$ cat config.mk
export PLATFORM = asap7
export DESIGN_NAME = popcount_frame_acc
export DESIGN_NICKNAME = d
export VERILOG_FILES = /design/src/rtl/popcount_frame_acc.sv
export SDC_FILE = /design/constraint.sdc
export NUM_CORES = 1
export LEC_CHECK = 0
export BUFFER_PORTS_ARGS = -buffer_cell BUFx2_ASAP7_75t_R
export CAP_MARGIN = 20
export CORE_MARGIN = 1
export CORE_UTILIZATION = 35
export CORNER = TC
export CTS_BUF_LIST = BUFx16f_ASAP7_75t_R
export DETAILED_ROUTE_END_ITERATION = 8
export SLEW_MARGIN = 10
export SYNTH_ARGS = -nofsm -noshare
export SYNTH_HDL_FRONTEND = slang
export SYNTH_SLANG_ARGS = --single-unit
$ cat constraint.sdc
# times in ps, capacitances in fF
create_clock -name CLK -period 520 [get_ports CLK]
set_input_delay 78 -clock CLK [delete_from_list [all_inputs] [get_ports CLK]]
set_output_delay 78 -clock CLK [all_outputs]
set_load 5 [all_outputs]
$ cat src/rtl/popcount_frame_acc.sv
// popcount_frame_acc: sums per-beat popcounts and beat counts over a frame into a one-entry output buffer
// Ports: CLK, ASYNCRESETN (async active-low); I_valid/I_ready/I_count/I_last input beat stream;
//        O_valid/O_ready handshake with O_sum, O_beats, O_sat (saturated), O_err (count > 8) frame result.
module popcount_frame_acc #(
  parameter int ACC_WIDTH = 12,
  parameter int CNT_WIDTH = 10
) (
  input  logic                 CLK,
  input  logic                 ASYNCRESETN,
  input  logic                 I_valid,
  output logic                 I_ready,
  input  logic [3:0]           I_count,
  input  logic                 I_last,
  output logic                 O_valid,
  input  logic                 O_ready,
  output logic [ACC_WIDTH-1:0] O_sum,
  output logic [CNT_WIDTH-1:0] O_beats,
  output logic                 O_sat,
  output logic                 O_err
);
  logic                 r_first, r_sat, r_err, r_o_valid, r_o_sat, r_o_err;
  logic [ACC_WIDTH-1:0] r_acc, r_o_sum;
  logic [CNT_WIDTH-1:0] r_beats, r_o_beats;
  logic                 w_accept, w_sat_nx, w_err_nx;
  logic [ACC_WIDTH:0]   w_sum_ext;
  logic [CNT_WIDTH:0]   w_beats_ext;
  logic [ACC_WIDTH-1:0] w_acc_nx;
  logic [CNT_WIDTH-1:0] w_beats_nx;
  assign I_ready  = !r_o_valid || O_ready;
  assign w_accept = I_valid && I_ready;
  assign O_valid  = r_o_valid;
  assign O_sum    = r_o_sum;
  assign O_beats  = r_o_beats;
  assign O_sat    = r_o_sat;
  assign O_err    = r_o_err;
  // A new frame starts from zero, so the carry-out bit alone flags saturation.
  always_comb begin
    w_sum_ext   = (r_first ? '0 : {1'b0, r_acc}) + (ACC_WIDTH+1)'(I_count);
    w_beats_ext = (r_first ? '0 : {1'b0, r_beats}) + (CNT_WIDTH+1)'(1);
    w_acc_nx    = w_sum_ext[ACC_WIDTH] ? '1 : w_sum_ext[ACC_WIDTH-1:0];
    w_beats_nx  = w_beats_ext[CNT_WIDTH] ? '1 : w_beats_ext[CNT_WIDTH-1:0];
    w_sat_nx    = (!r_first && r_sat) || w_sum_ext[ACC_WIDTH] || w_beats_ext[CNT_WIDTH];
    w_err_nx    = (!r_first && r_err) || (I_count > 4'd8);
  end
  always_ff @(posedge CLK or negedge ASYNCRESETN) begin
    if (!ASYNCRESETN) begin
      r_first   <= 1'b1;
      r_acc     <= '0;
      r_beats   <= '0;
      r_sat     <= 1'b0;
      r_err     <= 1'b0;
      r_o_valid <= 1'b0;
      r_o_sum   <= '0;
      r_o_beats <= '0;
      r_o_sat   <= 1'b0;
      r_o_err   <= 1'b0;
    end else begin
      if (w_accept) begin
        r_first <= I_last;
        r_acc   <= w_acc_nx;
        r_beats <= w_beats_nx;
        r_sat   <= w_sat_nx;
        r_err   <= w_err_nx;
      end
      // A last beat reloads the buffer even while the old result drains this cycle.
      if (w_accept && I_last) begin
        r_o_valid <= 1'b1;
        r_o_sum   <= w_acc_nx;
        r_o_beats <= w_beats_nx;
        r_o_sat   <= w_sat_nx;
        r_o_err   <= w_err_nx;
      end else if (O_ready) begin
        r_o_valid <= 1'b0;
      end
    end
  end
endmodule

==> results.md, run 1 <==
- Status: finished, final reports clean
- Worst setup path class: reg -> reg
- Sequential fraction of the synthesis area: a little over two fifths
- Yosys top cell area share: between 40 and 50%
- Detailed Routing Iterations Pass 1: 3
- Fill count: around 640
- Row count: between 40 and 50
- Reg clk slew, reported paths: approximately 12 ps
- Fin worst setup slack: about 76 ps
- Design Power: between 400 and 500 µW
- Largest net degree at the start of global routing: 33
- DR DRC count: 0
- Global-route wire length before repair: 1450 µm
- Maximum vdd drop: ~3.2 mV
- Routed Wire Length: about 920 µm
- Startpoint types: flip-flop
- Drt wl/cell: ~1.9 µm
- Lkg Pwr: around 35 nW
- Cell Count, Final, Fillers Out: around 480
- Max clock buf depth: 2
- Post-Synthesis Cells: 317
- CTS Hold Buffers Added: 0
- Detail Placement HPWL: approximately 650 µm
- Post-synth top area cell: DFFASRHQNx1
- Yosys cell types: 35
- Clock root buffer: BUFx16f
- Total GRT Usage: approximately 6.4%
- Fin crit period: approximately 440 ps
- Layout cell share with drive strength beyond 1: between 30% and 40%
- CP endpoint kind: flip-flop
- Die H: 13.2 µm
- Max Clk Rate: 2250 MHz
- PwrDens: 9000 nW/µm²
- Placed Area: ~50 µm²
- Ant. Diodes: 0
- Clock tree sinks: 50
- Post-route ant nets: 0
- Post-CTS sizing: 0
- Area grow syn2layout: 18.5%
- #FFs+latches synth: 50
- Vias in the first global route: 2940
- Iter 0 DRT Violations: 66
- DIE AREA: 174 µm²
- Via density: 6.71
- Remaining Overflow, GRT: 0
- Final-report setup violation count: 0
- Via Count: between 3000 and 4000
- CP Data Arrival Time: 464 ps
- Placed Cells: 471
- Synthesized area: roughly 44 µm²
- Setup WS pre-CTS: 41.6 ps
- # H-tree levels: 2
- Avg Inst Size Synth: between 0.1 and 0.15 µm²
- Non-Filler Cell Area, Final: a little over 50 µm²
- Setup TNS: 0 ps
- # nets final: 406
- Hold Crit Class: in -> async
- Synthesis Warnings: 1
- Max Slew Vio Count: 0
- DIE WIDTH: about 13 µm
- Core area: between 100 and 150 µm²
- CTS Buf Count: 5
- CTS tree: done
- RSZ-0062 raised after global routing: false
- Hold_ws: a little over 50 ps
- Worst Path Required: 540 ps
- Initial Util: ~36%
- Total of max-cap violations: 0
- Top-Level Pins: 35
- Synth area leaders: DFFASRHQNx1 43%, AO21x1 5.4%, INVx1 5.1%, OA21x2 4.9%, XNOR2x2 3.7%
- PortBufs: 34
- Final period util: 85.3%
- Gpl congestion: between 0.5 and 0.6
- Least-Margin Pin Slew: around 130 ps
- Final Skew: about 3.3 ps
- Final Hold Viols: 0
- Slew headroom: roughly three fifths
- Crit Path Max Fanout: 12
- Core Util, Final: between 40% and 50%
- Worst-skew pair later-pin latency: 42 ps
- Postcts setup bufs: 0
## area by class of cell
cell class / count / area (µm²) / area share (%)
flip-flops and latches: 50 / 19.0 / 36.5
clock buffers: 5 / 1.60 / 3.09
tie cells: 50 / 2.19 / 4.21
well taps: 82 / 2.39 / 4.61
multi-input cells: 196 / 21.2 / 40.8
inverters: 52 / 2.29 / 4.41
repair buffers: 41 / 3.09 / 5.96
clock inverters: 3 / 0.204 / 0.393
## placed cells by master, fill, tap and decap left out, drive strengths merged, types with 13 or more instances in the layout
cell / Yosys / layout
NAND2: 13 / 13
INV: 52 / 55
AND2: 18 / 18
BUF: 18 / 46
TIEHI: 1 / 50
AND3: 16 / 16
OA21: 21 / 21
DFFASRHQN: 50 / 50
AO21: 27 / 27
## layer usage
metal  wire length (µm)  up-vias  track usage (%)
M1                    -     1181                -
M2                  379     1851             15.1
M3                  458      157             13.2
M4                   64       27             1.54
M5                   18        0             1.41
M6                    0        0                0
M7                    0        -                0
## registers in the layout, indices dropped and copies added, names as in the netlist
| signal | cells |
|---|---|
| O_beats | 10 |
| O_err | 1 |
| r_beats | 10 |
| r_acc | 12 |
| r_err | 1 |
| O_sat | 1 |
| O_sum | 12 |
| O_valid | 1 |
| r_first | 1 |
| r_sat | 1 |
## report_power, final
part	switching, mW	internal (mW)
Combinational	0.107	0.0895
Clock	0.0453	0.0684
Sequential	0.0225	0.134
Total	0.175	0.292
## critical path, stage by stage, from the launching register on
cell         delay (ps)
DFFASRHQNx1          67
INVx2                12
OR3x1                34
INVx1                16
FAx1                 25
INVx1                21
OA211x2              29
AO221x1              50
AND5x1               90
NOR2x1               50
AOI22x1              24
## path summary, 6_finish.rpt
check                                            start  slack [ps]  cells past startpoint                      to
worst max-delay path               r_first$_DFFE_PN1P_          76                     10    O_sum[4]$_DFFE_PN0P_
worst min-delay path                       ASYNCRESETN          51                      1    O_sum[0]$_DFFE_PN0P_
worst max register to register     r_first$_DFFE_PN1P_          76                     10    O_sum[4]$_DFFE_PN0P_
worst min register to register  O_beats[3]$_DFFE_PN0P_          57                      1  O_beats[3]$_DFFE_PN0P_
max in group asynchronous                  ASYNCRESETN         372                      2  O_beats[3]$_DFFE_PN0P_
min in group CLK                O_beats[3]$_DFFE_PN0P_          57                      1  O_beats[3]$_DFFE_PN0P_
## cells in the mapped netlist, drive strengths merged
library cell  instances
XOR2                  1
AND3                 16
OA21                 21
AND5                  3
AO221                 1
BUF                  18
OR3                   8
AOI22                10
AO31                  2
OA22                  6
MAJ                   1
AO32                  3
NOR2                 10
TIEHI                 1
OA31                  2
AOI21                 5
DFFASRHQN            50
AND2                 18
OAI22                 3
NAND2                13
INV                  52
AOI211                1
XNOR2                10
OR5                   2
OAI21                 5
OR2                   8
AND4                  2
OR4                   9
OA211                 6
AO21                 27
AO22                  2
FA                    1
## cells by family (layout without fill, tap and decap cells)
family,Yosys count,count (layout),share of synthesized area (%)
other,1,50,0.0998
DFF,50,50,43.3
and+or+nand+nor,89,89,18.5
adders and majority gates,2,2,0.765
buffers and inverters,70,101,8.29
xor gates and xnor gates,11,11,4.03
AOI/OAI and AO/OA,94,94,25.1
Power figures use the tool's default switching activity.
==> inputs of run 2 (changes only) <==
--- a/config.mk
+++ b/config.mk
@@ -7,11 +7,14 @@
 export LEC_CHECK = 0
 export BUFFER_PORTS_ARGS = -buffer_cell BUFx2_ASAP7_75t_R
 export CAP_MARGIN = 20
+export CELL_PAD_IN_SITES_DETAIL_PLACEMENT = 1
+export CELL_PAD_IN_SITES_GLOBAL_PLACEMENT = 1
 export CORE_MARGIN = 1
 export CORE_UTILIZATION = 35
 export CORNER = TC
-export CTS_BUF_LIST = BUFx16f_ASAP7_75t_R
+export CTS_CLUSTER_SIZE = 12
 export DETAILED_ROUTE_END_ITERATION = 8
+export PLACE_DENSITY_LB_ADDON = 0.1
 export SLEW_MARGIN = 10
 export SYNTH_ARGS = -nofsm -noshare
 export SYNTH_HDL_FRONTEND = slang
==> run 2 against run 1 <==
Effect of this change: critical path depth unchanged; cell area is 1.6% lower; non-clock buffer count is the same; critical endpoint is now O_sum[5]$_DFFE_PN0P_.
==> results.md, run 2 (same netlist as run 1, synthesis figures left out) <==
- Status: finished, final reports clean
- Max Clk Rate: 2250 MHz (-0.12%)
- Fin crit period: 444 ps (+0.521 ps)
- Crit-path max cell delay: 89 ps (about the same)
- Final-report setup violation count: 0 (unchanged)
- Clock root buffer: BUFx4
- # H-tree levels: 2 (unchanged)
- Final Hold Viols: 0 (unchanged)
- Drt wl/cell: 2.07 µm (+7.6%)
- Detailed Routing Iterations Pass 1: 3 (unchanged)
- Routed Wire Length: 990 µm (+7.6%)
- CP Cell Sequence: INVx2, OR3x1, INVx1, FAx1, INVx1, OA211x2, AO221x1, AND5x1, NOR2x1, AOI22x1
- Maximum vdd drop: 3.16 mV (about the same)
- Lkg Pwr: 33.4 nW (-4.5%)
- Hold Crit Class: in -> async
- Global-route wire length before repair: 1580 µm (+9.0%)
- Ant. Diodes: 0 (unchanged)
- CTS tree: done
- CP top delay family: simple AND/OR/NAND/NOR gates
- Initial Util: 35.6% (unchanged)
- Core area: 123 µm² (unchanged)
- Postcts setup bufs: 0 (unchanged)
- DR DRC count: 0 (unchanged)
- CP Data Arrival Time: 488 ps (+24 ps)
- Remaining Overflow, GRT: 0 (unchanged)
- # nets final: 406 (unchanged)
- Area grow syn2layout: 16.5%
- M4 WL post-DR: 48 µm (-25%)
- DRT M2 WL: 407 µm (+7.4%)
- RSZ-0062 raised after global routing: false
- Crit Path Max Fanout: 12 (unchanged)
- Final Skew: 4.45 ps (+1.13 ps)
- Via density: 6.63 (-1.3%)
- Max Slew Vio Count: 0 (unchanged)
- Iter 0 DRT Violations: 47 (-29%)
- Critical path buffers and inverters: 3 (unchanged)
- Placed Area: 50.1 µm² (unchanged)
- Reg clk slew, reported paths: 30 ps (+18 ps)
- CP endpoint kind: flip-flop
- Detail Placement HPWL: 716 µm (+10%)
- Row count: 41 (unchanged)
- Via Count: 3174 (-1.3%)
- CTS Hold Buffers Added: 0 (unchanged)
- Least-Margin Pin Slew: 129 ps (+2.82 ps)
- DIE AREA: 174 µm² (unchanged)
- Clock tree sinks: 50 (unchanged)
- DIE WIDTH: 13.2 µm (unchanged)
- Vias in the first global route: 3038 (+3.3%)
- Most frequent CP cell: INVx1
- Final period util: 85.4% (+0.10 points)
- Post-route ant nets: 0 (unchanged)
- Leading cell type in the layout, fill and taps excluded: INVx1
- Largest net degree at the start of global routing: 37 (+12%)
- Non-Filler Cell Area, Final: 51.1 µm² (-1.6%)
- Worst Path Required: 564 ps (+24 ps)
- Post-CTS sizing: 0 (unchanged)
- PortBufs: 34 (unchanged)
- Top-Level Pins: 35 (unchanged)
- DR WL M3: 507 µm (+11%)
- Startpoint types: flip-flop
- Max clock buf depth: 2 (unchanged)
- Worst setup path class: reg -> reg
- Worst-skew pair later-pin latency: 60 ps (+18 ps)
- Slew headroom: 59.8% (-0.88 points)
- Total GRT Usage: 7.11% (+0.70 points)
- CTS Buf Count: 5 (unchanged)
- PwrDens: 8260 nW/µm² (-8.1%)
- R2r setup slk: 76 ps (about the same)
- Total of max-cap violations: 0 (unchanged)
- Die H: 13.2 µm (unchanged)
- Setup TNS: 0 ps (unchanged)
- Gpl congestion: 0.511 (-3.3%)
- Leading cell types in the layout, fill and taps excluded: 51 x INVx1, 50 x DFFASRHQNx1, 50 x TIEHIx1
- Slowest CP cell: AND5x1
- Layout cell share with drive strength beyond 1: 31.7% (unchanged)
-- run 2: cell types whose count changed in the layout (fill, tap and decap cells not counted), sizes merged --
cell | before | now
INV | 55 | 53
BUF | 46 | 48
-- run 2: final timing paths --
path,startpoint,to,cells past startpoint
max in group asynchronous,ASYNCRESETN,r_sat$_DFFE_PN0P_,2
worst min register to register,O_sum[11]$_DFFE_PN0P_,O_sum[11]$_DFFE_PN0P_,1
worst max-delay path,r_first$_DFFE_PN1P_,O_sum[5]$_DFFE_PN0P_,10
worst max register to register,r_first$_DFFE_PN1P_,O_sum[5]$_DFFE_PN0P_,10
min in group CLK,O_ready,O_valid$_DFFE_PN0P_,3
worst min-delay path,ASYNCRESETN,O_beats[6]$_DFFE_PN0P_,1
-- run 2: area by class of cell --
| class | instances | area [µm²] |
|---|---|---|
| Clock buffer | 7 | 0.860 |
| Clock inverter | 1 | 0.102 |
| Fill cell | 813 | 72.1 |
| Inverter | 52 | 2.29 |
| Multi-Input combinational cell | 196 | 21.2 |
| Sequential cell | 50 | 19.0 |
| Tap cell | 82 | 2.39 |
| Tie cell | 50 | 2.19 |
| Timing Repair Buffer | 41 | 3.09 |
-- run 2: per-stage QoR --
step | util, % | setup WS [ps] | power (mW) | cells | hold slack, ps
4_1_cts | 41.5 | 77.3 | 0.426 | 479 | 20.4
6_report | 41.5 | 75.9 | 0.422 | 479 | 19.5
2_1_floorplan | - | 51.4 | 0.321 | 366 | 51.3
3_5_place_dp | 40.7 | 39.7 | 0.357 | 471 | 57.0
3_3_place_gp | 40.7 | 43.9 | 0.356 | 471 | 56.5
5_1_grt | 41.5 | 59.8 | 0.439 | 479 | 19.9
-- run 2: worst reg2reg max path, stage by stage, from the launching register on --
cell,delay [ps]
DFFASRHQNx1,74
INVx2,13
OR3x1,34
INVx1,16
FAx1,26
INVx1,22
OA211x2,30
AO221x1,49
AND5x1,89
NOR2x1,53
AOI22x1,24
-- run 2: metal layers --
layer	part of all wire (%)	global-route usage, %
M7	0	0
M4	4.8	1.67
M2	41	15.9
M3	51	15.1
M5	2.7	1.94
M6	0	0
-- run 2: report_power, final --
group,switching [mW],internal [mW]
registers,0.0227,0.133
logic,0.107,0.0895
clock network,0.0387,0.0316
total,0.168,0.254
